===== config.mk =====
export PLATFORM = asap7
export DESIGN_NAME = tg_req_arbiter
export DESIGN_NICKNAME = d
export VERILOG_FILES = /design/src/rtl/tg_arb_pkg.sv /design/src/rtl/tg_arb_req_slot.sv /design/src/rtl/tg_req_arbiter.sv
export SDC_FILE = /design/constraint.sdc
export NUM_CORES = 1
export LEC_CHECK = 0
export BUFFER_PORTS_ARGS = -buffer_cell BUFx2_ASAP7_75t_R
export CAP_MARGIN = 20
export CORE_UTILIZATION = 34
export CORNER = TC
export DETAILED_ROUTE_END_ITERATION = 16
export SLEW_MARGIN = 20
export SYNTH_ARGS = -nofsm -noshare
export SYNTH_HDL_FRONTEND = slang
export SYNTH_HIERARCHICAL = 1
export SYNTH_MINIMUM_KEEP_SIZE = 0
export SYNTH_SLANG_ARGS = --single-unit

===== constraint.sdc =====
# times in ps, capacitances in fF
create_clock -name m_axi_aclk -period 600 [get_ports m_axi_aclk]
set_clock_uncertainty 20 [all_clocks]
set_input_delay 90 -clock m_axi_aclk [delete_from_list [all_inputs] [get_ports m_axi_aclk]]
set_output_delay 90 -clock m_axi_aclk [all_outputs]
set_load 1 [all_outputs]

===== src/rtl/tg_arb_pkg.sv =====
// Shared types and constants for the two-requester TG request arbiter.
package tg_arb_pkg;

    localparam int NUM_REQ = 2;

    // Read data returned to a requester whose transaction timed out.
    localparam logic [31:0] TIMEOUT_RDATA = 32'hDEAD_BEEF;

    typedef enum logic [1:0] {
        ST_IDLE  = 2'd0,
        ST_ISSUE = 2'd1,
        ST_WAIT  = 2'd2
    } arb_state_e;

endpackage


===== src/rtl/tg_arb_req_slot.sv =====
// One pending-request capture register. A request pulse is latched only
// while the slot is empty; clr empties it when the transaction retires.
module tg_arb_req_slot #(
    parameter int AW = 32,
    parameter int DW = 32
) (
    input  logic            clk,
    input  logic            rst_n,
    input  logic            wr_req,
    input  logic            rd_req,
    input  logic [AW-1:0]   addr,
    input  logic [DW-1:0]   wdata,
    input  logic [DW/8-1:0] wstrb,
    input  logic            clr,
    output logic            pending,
    output logic            is_wr,
    output logic [AW-1:0]   slot_addr,
    output logic [DW-1:0]   slot_wdata,
    output logic [DW/8-1:0] slot_wstrb
);

    logic            pend_q, pend_d;
    logic            wr_q, wr_d;
    logic [AW-1:0]   addr_q, addr_d;
    logic [DW-1:0]   wdata_q, wdata_d;
    logic [DW/8-1:0] wstrb_q, wstrb_d;

    // Capture into an empty slot; a write wins over a simultaneous read.
    always_comb begin
        pend_d  = pend_q;
        wr_d    = wr_q;
        addr_d  = addr_q;
        wdata_d = wdata_q;
        wstrb_d = wstrb_q;
        if (clr) begin
            pend_d = 1'b0;
        end else if (!pend_q && (wr_req || rd_req)) begin
            pend_d  = 1'b1;
            wr_d    = wr_req;
            addr_d  = addr;
            wdata_d = wdata;
            wstrb_d = wstrb;
        end
    end

    // Slot state registers.
    always_ff @(posedge clk or negedge rst_n) begin
        if (!rst_n) begin
            pend_q  <= 1'b0;
            wr_q    <= 1'b0;
            addr_q  <= '0;
            wdata_q <= '0;
            wstrb_q <= '0;
        end else begin
            pend_q  <= pend_d;
            wr_q    <= wr_d;
            addr_q  <= addr_d;
            wdata_q <= wdata_d;
            wstrb_q <= wstrb_d;
        end
    end

    assign pending    = pend_q;
    assign is_wr      = wr_q;
    assign slot_addr  = addr_q;
    assign slot_wdata = wdata_q;
    assign slot_wstrb = wstrb_q;

endmodule


===== src/rtl/tg_req_arbiter.sv =====
// Round-robin arbiter folding two requesters onto one TG AXI master port.
// One transaction in flight at a time: IDLE (grant) -> ISSUE (tg pulse)
// -> WAIT (tg_op_ack) -> IDLE. Optional WAIT watchdog is enabled by
// defining TG_ARB_TIMEOUT_EN; without it WAIT never expires and s_err is 0.
module tg_req_arbiter
    import tg_arb_pkg::*;
#(
    parameter int AXI_ADDR_WIDTH = 32,
    parameter int AXI_DATA_WIDTH = 32,
    parameter int TIMEOUT_CYCLES = 1024
) (
    input  logic                                m_axi_aclk,
    input  logic                                m_axi_aresetn,
    input  logic [NUM_REQ-1:0]                  s_wr_req,
    input  logic [NUM_REQ-1:0]                  s_rd_req,
    input  logic [NUM_REQ*AXI_ADDR_WIDTH-1:0]   s_addr,
    input  logic [NUM_REQ*AXI_DATA_WIDTH-1:0]   s_wdata,
    input  logic [NUM_REQ*AXI_DATA_WIDTH/8-1:0] s_wstrb,
    output logic [NUM_REQ-1:0]                  s_op_ack,
    output logic [NUM_REQ-1:0]                  s_err,
    output logic [AXI_DATA_WIDTH-1:0]           s_rdata,
    output logic                                tg_wr_req,
    output logic                                tg_rd_req,
    output logic [AXI_ADDR_WIDTH-1:0]           tg_addr,
    output logic [AXI_DATA_WIDTH-1:0]           tg_wdata,
    output logic [AXI_DATA_WIDTH/8-1:0]         tg_wstrb,
    input  logic                                tg_op_ack,
    input  logic [AXI_DATA_WIDTH-1:0]           tg_rdata
);

    localparam int AW = AXI_ADDR_WIDTH;
    localparam int DW = AXI_DATA_WIDTH;
    localparam int SW = AXI_DATA_WIDTH / 8;

    if (TIMEOUT_CYCLES < 1) begin : g_bad_timeout
        $error("TIMEOUT_CYCLES must be at least 1");
    end

    logic [NUM_REQ-1:0]         slot_pend;
    logic [NUM_REQ-1:0]         slot_wr;
    logic [NUM_REQ-1:0]         slot_clr;
    logic [NUM_REQ-1:0][AW-1:0] slot_addr;
    logic [NUM_REQ-1:0][DW-1:0] slot_wdata;
    logic [NUM_REQ-1:0][SW-1:0] slot_wstrb;

    for (genvar g = 0; g < NUM_REQ; g++) begin : g_slot
        tg_arb_req_slot #(.AW(AW), .DW(DW)) u_slot (
            .clk        (m_axi_aclk),
            .rst_n      (m_axi_aresetn),
            .wr_req     (s_wr_req[g]),
            .rd_req     (s_rd_req[g]),
            .addr       (s_addr[g*AW +: AW]),
            .wdata      (s_wdata[g*DW +: DW]),
            .wstrb      (s_wstrb[g*SW +: SW]),
            .clr        (slot_clr[g]),
            .pending    (slot_pend[g]),
            .is_wr      (slot_wr[g]),
            .slot_addr  (slot_addr[g]),
            .slot_wdata (slot_wdata[g]),
            .slot_wstrb (slot_wstrb[g])
        );
    end

    arb_state_e         state_q, state_d;
    logic               grant_q, grant_d;
    logic               last_grant_q, last_grant_d;
    logic               tg_wr_req_q, tg_wr_req_d;
    logic               tg_rd_req_q, tg_rd_req_d;
    logic [AW-1:0]      tg_addr_q, tg_addr_d;
    logic [DW-1:0]      tg_wdata_q, tg_wdata_d;
    logic [SW-1:0]      tg_wstrb_q, tg_wstrb_d;
    logic [NUM_REQ-1:0] s_op_ack_q, s_op_ack_d;
    logic [DW-1:0]      s_rdata_q, s_rdata_d;
    logic               next_grant;

`ifdef TG_ARB_TIMEOUT_EN
    localparam int CNT_W = $clog2(TIMEOUT_CYCLES + 1);
    localparam logic [DW-1:0] TO_RDATA = DW'(TIMEOUT_RDATA);
    logic [CNT_W-1:0]   cnt_q, cnt_d;
    logic [NUM_REQ-1:0] s_err_q, s_err_d;
`endif

    // With both slots pending the requester not served last wins.
    assign next_grant = (slot_pend == 2'b11) ? ~last_grant_q : slot_pend[1];

    // Next-state and registered-output logic for the arbitration FSM.
    always_comb begin
        state_d      = state_q;
        grant_d      = grant_q;
        last_grant_d = last_grant_q;
        tg_wr_req_d  = 1'b0;
        tg_rd_req_d  = 1'b0;
        tg_addr_d    = tg_addr_q;
        tg_wdata_d   = tg_wdata_q;
        tg_wstrb_d   = tg_wstrb_q;
        s_op_ack_d   = '0;
        s_rdata_d    = s_rdata_q;
        slot_clr     = '0;
`ifdef TG_ARB_TIMEOUT_EN
        cnt_d        = cnt_q;
        s_err_d      = '0;
`endif
        case (state_q)
            ST_IDLE: begin
                if (|slot_pend) begin
                    grant_d     = next_grant;
                    state_d     = ST_ISSUE;
                    tg_wr_req_d = slot_wr[next_grant];
                    tg_rd_req_d = !slot_wr[next_grant];
                    tg_addr_d   = slot_addr[next_grant];
                    tg_wdata_d  = slot_wdata[next_grant];
                    tg_wstrb_d  = slot_wstrb[next_grant];
                end
            end
            ST_ISSUE: begin
                state_d = ST_WAIT;
`ifdef TG_ARB_TIMEOUT_EN
                cnt_d   = '0;
`endif
            end
            ST_WAIT: begin
                if (tg_op_ack) begin
                    s_op_ack_d[grant_q] = 1'b1;
                    if (!slot_wr[grant_q]) begin
                        s_rdata_d = tg_rdata;
                    end
                    slot_clr[grant_q] = 1'b1;
                    last_grant_d      = grant_q;
                    state_d           = ST_IDLE;
`ifdef TG_ARB_TIMEOUT_EN
                end else if (cnt_q == CNT_W'(TIMEOUT_CYCLES - 1)) begin
                    s_op_ack_d[grant_q] = 1'b1;
                    s_err_d[grant_q]    = 1'b1;
                    s_rdata_d           = TO_RDATA;
                    slot_clr[grant_q]   = 1'b1;
                    last_grant_d        = grant_q;
                    state_d             = ST_IDLE;
                end else begin
                    cnt_d = cnt_q + 1'b1;
`endif
                end
            end
            default: state_d = ST_IDLE;
        endcase
    end

    // FSM state and registered outputs; reset drops any in-flight transaction.
    always_ff @(posedge m_axi_aclk or negedge m_axi_aresetn) begin
        if (!m_axi_aresetn) begin
            state_q      <= ST_IDLE;
            grant_q      <= 1'b0;
            last_grant_q <= 1'b1;
            tg_wr_req_q  <= 1'b0;
            tg_rd_req_q  <= 1'b0;
            tg_addr_q    <= '0;
            tg_wdata_q   <= '0;
            tg_wstrb_q   <= '0;
            s_op_ack_q   <= '0;
            s_rdata_q    <= '0;
`ifdef TG_ARB_TIMEOUT_EN
            cnt_q        <= '0;
            s_err_q      <= '0;
`endif
        end else begin
            state_q      <= state_d;
            grant_q      <= grant_d;
            last_grant_q <= last_grant_d;
            tg_wr_req_q  <= tg_wr_req_d;
            tg_rd_req_q  <= tg_rd_req_d;
            tg_addr_q    <= tg_addr_d;
            tg_wdata_q   <= tg_wdata_d;
            tg_wstrb_q   <= tg_wstrb_d;
            s_op_ack_q   <= s_op_ack_d;
            s_rdata_q    <= s_rdata_d;
`ifdef TG_ARB_TIMEOUT_EN
            cnt_q        <= cnt_d;
            s_err_q      <= s_err_d;
`endif
        end
    end

    assign s_op_ack  = s_op_ack_q;
    assign s_rdata   = s_rdata_q;
    assign tg_wr_req = tg_wr_req_q;
    assign tg_rd_req = tg_rd_req_q;
    assign tg_addr   = tg_addr_q;
    assign tg_wdata  = tg_wdata_q;
    assign tg_wstrb  = tg_wstrb_q;
`ifdef TG_ARB_TIMEOUT_EN
    assign s_err     = s_err_q;
`else
    assign s_err     = '0;
`endif

endmodule


After elaboration in Yosys (flattened, before gate mapping)
Cells that the tools add are included.
{ "classes": {"addsub": 0, "n_mul": 0, "n_div": 0, "n_lt_le_gt_ge": 3, "n_eq_ne": 5, "shifts": 0, "n_mux": 26, "bitwise_logic": 4, "n_reduce_logical": 18} }
{ "ops": {"columns": ["op", "count"], "rows": [
  ["32-bit 2-to-1 mux", 4],
  ["1-bit 2-to-1 mux", 14],
  ["2-bit AND reduction", 5],
  ["2-bit 2-to-1 mux", 4],
  ["4-bit 2-to-1 mux", 2],
  ["2-bit case mux with 3 select lines", 1],
  ["2-bit equality test, second input constant", 2],
  ["1-bit by 2-bit < comparator with 1-bit output, second input constant", 2],
  ["2-bit != test, second input constant", 2],
  ["1-bit NOT", 4],
  ["2-bit nonzero test", 2],
  ["1-bit logical AND", 3],
  ["1-bit logical NOT", 3],
  ["3-bit AND reduction", 1],
  ["2-bit by 1-bit equality test with 1-bit output, second input constant", 1],
  ["2-bit logical NOT", 1],
  ["1-bit logical OR", 2],
  ["2-bit OR reduction", 1],
  ["1-bit demux with 1-bit select", 1],
  ["1-bit greater-or-equal comparator, second input constant", 1]
]} }
{ "word_totals": {"regBits": 248, "latchBits": 0, "ram_bits": 0, "mem_bits_ro": 0, "input_bits": 175, "output_inout_bits": 106, "wordCells": 76, "n_memories": 0} }

Longest topological paths before layout
{ "depth": {"word_depth": 8, "mapped_depth": 10} }

Modules after synthesis
Netlist, hierarchy kept.
{ "modules_own_cells": {"columns": ["module", "n_inst", "cells_per_inst", "area_per_inst_um2", "seq_area_each_um2"], "rows": [
  ["tg_arb_req_slot", 2, 314, 46.233, 26.536],
  ["tg_req_arbiter", 1, 548, 79.359, 40.941]
]} }

Worst setup path before layout
Ideal clock, no wire load.
{ "synth_path": {"path_type": "input to register", "start": "input port tg_op_ack", "end": "register g_slot[1].u_slot.addr_q[10]", "setup_ps": 18.7, "arrival_ps": 305.7, "required_time_ps": 561.3, "slack_ps": 255.5, "stages": 9, "n_path_buf": 4, "cell_sequence": "AND3x1 -> BUFx6f -> BUFx3 -> AND2x2 -> INVx2 -> NAND3x2 -> BUFx6f -> BUFx6f -> AO21x2"} }
{ "synth_between": {"elab_chain_cells": 4} }
{ "synth_rtl": {"columns": ["item", "line_no", "source"], "rows": [
  ["start: declaration", "tg_req_arbiter.sv:27", "input logic tg_op_ack,"],
  ["2-bit 2-to-1 mux (2 in series)", null, null],
  ["named net s_op_ack_d[1]", "tg_req_arbiter.sv:72", "logic [NUM_REQ-1:0] s_op_ack_q, s_op_ack_d;"],
  ["1-bit NOT (no line)", null, null],
  ["2-bit AND reduction (no line)", null, null],
  ["end signal: assignment", "tg_arb_req_slot.sv:57", "addr_q <= addr_d;"],
  ["end: declaration", "tg_arb_req_slot.sv:24", "logic [AW-1:0] addr_q, addr_d;"]
]} }
The timed path passes the listed nets, and every way through them passes these cells.
A chain may end at the register's enable or synchronous reset.

Final worst setup path
{ "layout_path": {"start": "register g_slot[1].u_slot.pend_q", "end": "register g_slot[1].u_slot.wdata_q[22]"} }
{ "layout_between": {"elab_chain_cells": 3} }
{ "layout_rtl": {"columns": ["item", "line_no", "source"], "rows": [
  ["start: declaration", "tg_arb_req_slot.sv:22", "logic pend_q, pend_d;"],
  ["start signal: assignment", "tg_arb_req_slot.sv:55", "pend_q <= pend_d;"],
  ["1-bit logical NOT", "tg_arb_req_slot.sv:37", "end else if (!pend_q && (wr_req || rd_req)) begin"],
  ["1-bit logical AND", "tg_arb_req_slot.sv:37", null],
  ["2-bit AND reduction (no line)", null, null],
  ["end signal: assignment", "tg_arb_req_slot.sv:58", "wdata_q <= wdata_d;"],
  ["end: declaration", "tg_arb_req_slot.sv:25", "logic [DW-1:0] wdata_q, wdata_d;"]
]} }
Every way passes these cells.

==> results.json <==
{
  "firstDrtPassIters": 4,
  "hold_violations": 0,
  "fillers": 2510,
  "ys_seq_elements": 248,
  "cts_tree": "built",
  "drtIter0Drc": 347,
  "synth_cells": 1176,
  "start_util_pct": 34.6,
  "clk_path_buf_depth": 3,
  "io_buffers": 278,
  "place_congestion": 0.541,
  "crit_slowest_cell": "NAND3x2",
  "synth_top_area_share_pct": 54.7,
  "max_stage_delay_ps": 118,
  "drive_gt1_share_pct": 32.9,
  "internal-power_mw": 1.57,
  "p_switching_mw": 0.846,
  "syn_to_final_growth_pct": 22.4,
  "die_area_um2": 599,
  "stdcell_count": 1843,
  "io_pins": 281,
  "insertion_delay_ps": 89,
  "slew_headroom_pct": 28.5,
  "final_util_pct": 42.4,
  "hpwl_mm": 2.85,
  "status": "completed",
  "cts_setup_buffers": 0,
  "ys_async_sr_fraction_pct": 100,
  "reg2reg_setup_slack_ps": 203,
  "dieHeight_um": 24.5,
  "diodes": 0,
  "cap_violations": 0,
  "top_usage_layer": "M2",
  "post-route-min-period_ps": 397,
  "p_total_mw": 2.42,
  "grt_use_m3_pct": 18.2,
  "worst_slack_ps": 203,
  "swShare_pct": 35.0,
  "powerDensity_nw_per_um2": 11500,
  "yosys-top-cells-count": "250 x INVx1, 248 x DFFASRHQNx1, 198 x AO21x1, 136 x AND4x1, 73 x AND2x2",
  "postRouteAntennaNets": 0,
  "final.setup.tns_ps": 0,
  "grt_use_total_pct": 9.09,
  "min_path_type": "input port to register",
  "cts_resized": 0,
  "cts_root_buf": "BUFx8",
  "p_comb_share_pct": 46.6,
  "dpl_worst_slack_ps": 193,
  "worst_pin_slew_ps": 229,
  "grt_max_degree": 106,
  "synthFlopType": "DFFASRHQNx1",
  "synthMostInstantiatedCell": "INVx1",
  "fmax_mhz": 2520,
  "period_share_pct": 66.2,
  "p_seq_share_pct": 37.5,
  "syn-cell-area_um2": 172,
  "vias_per_cell": 6.99,
  "grt_first_pass_wirelength_mm": 6.87,
  "clock_power_share_pct": 15.9,
  "rows": 82,
  "final_max_slew_viol_count": 0,
  "drc": 0,
  "yosysUniqueCellTypes": 25,
  "syn_avg_cell_area_um2": 0.146,
  "path_cells": "BUFx3, NAND3x2, BUFx6f, AO21x1",
  "cts.sinks": 248,
  "arrival_ps": 446,
  "ctsHoldBuffers": 20,
  "via_count": 12874,
  "m4_usage_pct": 2.98,
  "coreArea_um2": 496,
  "nNetsFinal": 1845,
  "cts_buffers": 16,
  "crit_path_end_kind": "register",
  "yosysTopAreaCell": "DFFASRHQNx1",
  "m2_usage_pct": 21.2,
  "ys_top_cells_by_area": "DFFASRHQNx1 55%, AO21x1 10%, AND4x1 8.1%",
  "setup_viol": 0,
  "peakVddDrop_uv": 3550,
  "grt_pass1_vias": 12095,
  "synth_warnings": 34,
  "grt_overflow_total": 0,
  "synth_seq_area_share_pct": 54.7,
  "worst-path-max-fanout": 70,
  "required_ps": 649,
  "p_leak_nw": 133,
  "place_inst": 1783,
  "h-tree-depth": 1,
  "clk_pin_slew_ps": 17,
  "wire_per_inst_um": 2.48,
  "start_kind": "register",
  "worstSetupPathType": "register to register",
  "dieWidth_um": 24.5,
  "rsz0062_at_grt": "no",
  "wl_mm": 4.56
}
## critical path: cells and delay by family (launching register included)
kind	cells	cell delay, ps
flip-flops	1	62
AND/OR/NAND/NOR	1	118
AO/OA/AOI/OAI	1	27
buffers and inverters	2	135
## flip-flops by register name, indices dropped and copies added (netlist names), 4 cells and up
register                  flops
tg_wdata                     32
g_slot.u_slot/slot_wdata     64
tg_wstrb                      4
g_slot.u_slot/slot_addr      64
g_slot.u_slot/slot_wstrb      8
tg_addr                      32
s_rdata                      32
## per-stage QoR
step	hold slack [ps]	instance area, um^2
floorplan	40.5	183
global placement	42.4	201
detailed placement	44.3	201
CTS	0.0659	209
global route	0.341	210
finish	6.84	210
## power groups by stage
| stage | Sequential, mW | Clock, mW | Combinational, mW |
|---|---|---|---|
| detailed placement | 0.918 | 0 | 1.12 |
| floorplan | 0.908 | 0 | 0.891 |
| global placement | 0.917 | 0 | 1.11 |
| finish | 0.907 | 0.385 | 1.12 |
| CTS | 0.907 | 0.389 | 1.13 |
| global route | 0.917 | 0.405 | 1.19 |
## layout make-up
class                           count  area, um^2  area share [%]
Sequential cell                   248        94.0            44.7
Multi-Input combinational cell    570        58.0            27.6
Clock buffer                       20        5.35            2.54
Tap cell                          164        4.78            2.27
Inverter                          254        11.2            5.31
Tie cell                          250        10.9            5.20
Clock inverter                      7        1.39           0.659
Timing Repair Buffer              330        24.6            11.7
## kinds of logic (layout without fill, tap and decap cells)
| group | Yosys count | after routing | synth area share [%] |
|---|---|---|---|
| compound gates | 348 | 348 | 21.1 |
| buf+inv | 354 | 611 | 11.4 |
| flops | 248 | 248 | 54.7 |
| other cells | 4 | 250 | 0.102 |
| simple gates | 222 | 222 | 12.7 |
## per-layer routing
metal	up-vias	wire length, um
M1	4612	-
M2	7184	1720
M3	892	2160
M4	186	491
M5	0	185
M6	0	0
M7	-	0
## final timing paths
| path | startpoint | endpoint | cells past startpoint |
|---|---|---|---|
| max | g_slot[1].u_slot/pending | g_slot[1].u_slot/slot_wdata[22] | 4 |
| min | s_wr_req[1] | g_slot[1].u_slot/is_wr | 2 |
| max reg2reg | g_slot[1].u_slot/pending | g_slot[1].u_slot/slot_wdata[22] | 4 |
| min reg2reg | state_q[0] | state_q[1] | 1 |
| max in group asynchronous | m_axi_aresetn | g_slot[0].u_slot/slot_addr[12] | 3 |
| min in group asynchronous | m_axi_aresetn | g_slot[0].u_slot/slot_wdata[19] | 2 |
## cells in the final DEF, fill, tap and decap left out, drive strengths merged
master / synthesis / layout
CKINVDC: 0 / 3
AO32: 2 / 2
BUF: 100 / 350
OA211: 1 / 1
TIEHI: 3 / 248
DFFASRHQN: 248 / 248
AND2: 74 / 74
INV: 254 / 258
OAI21: 4 / 4
AOI21: 32 / 32
OR3: 3 / 3
OA21: 3 / 3
AO21: 238 / 238
OR2: 3 / 3
NOR2: 3 / 3
OA22: 68 / 68
AND4: 136 / 136
TIELO: 1 / 2
NAND3: 2 / 2
AND3: 1 / 1
Power figures use the tool's default switching activity.
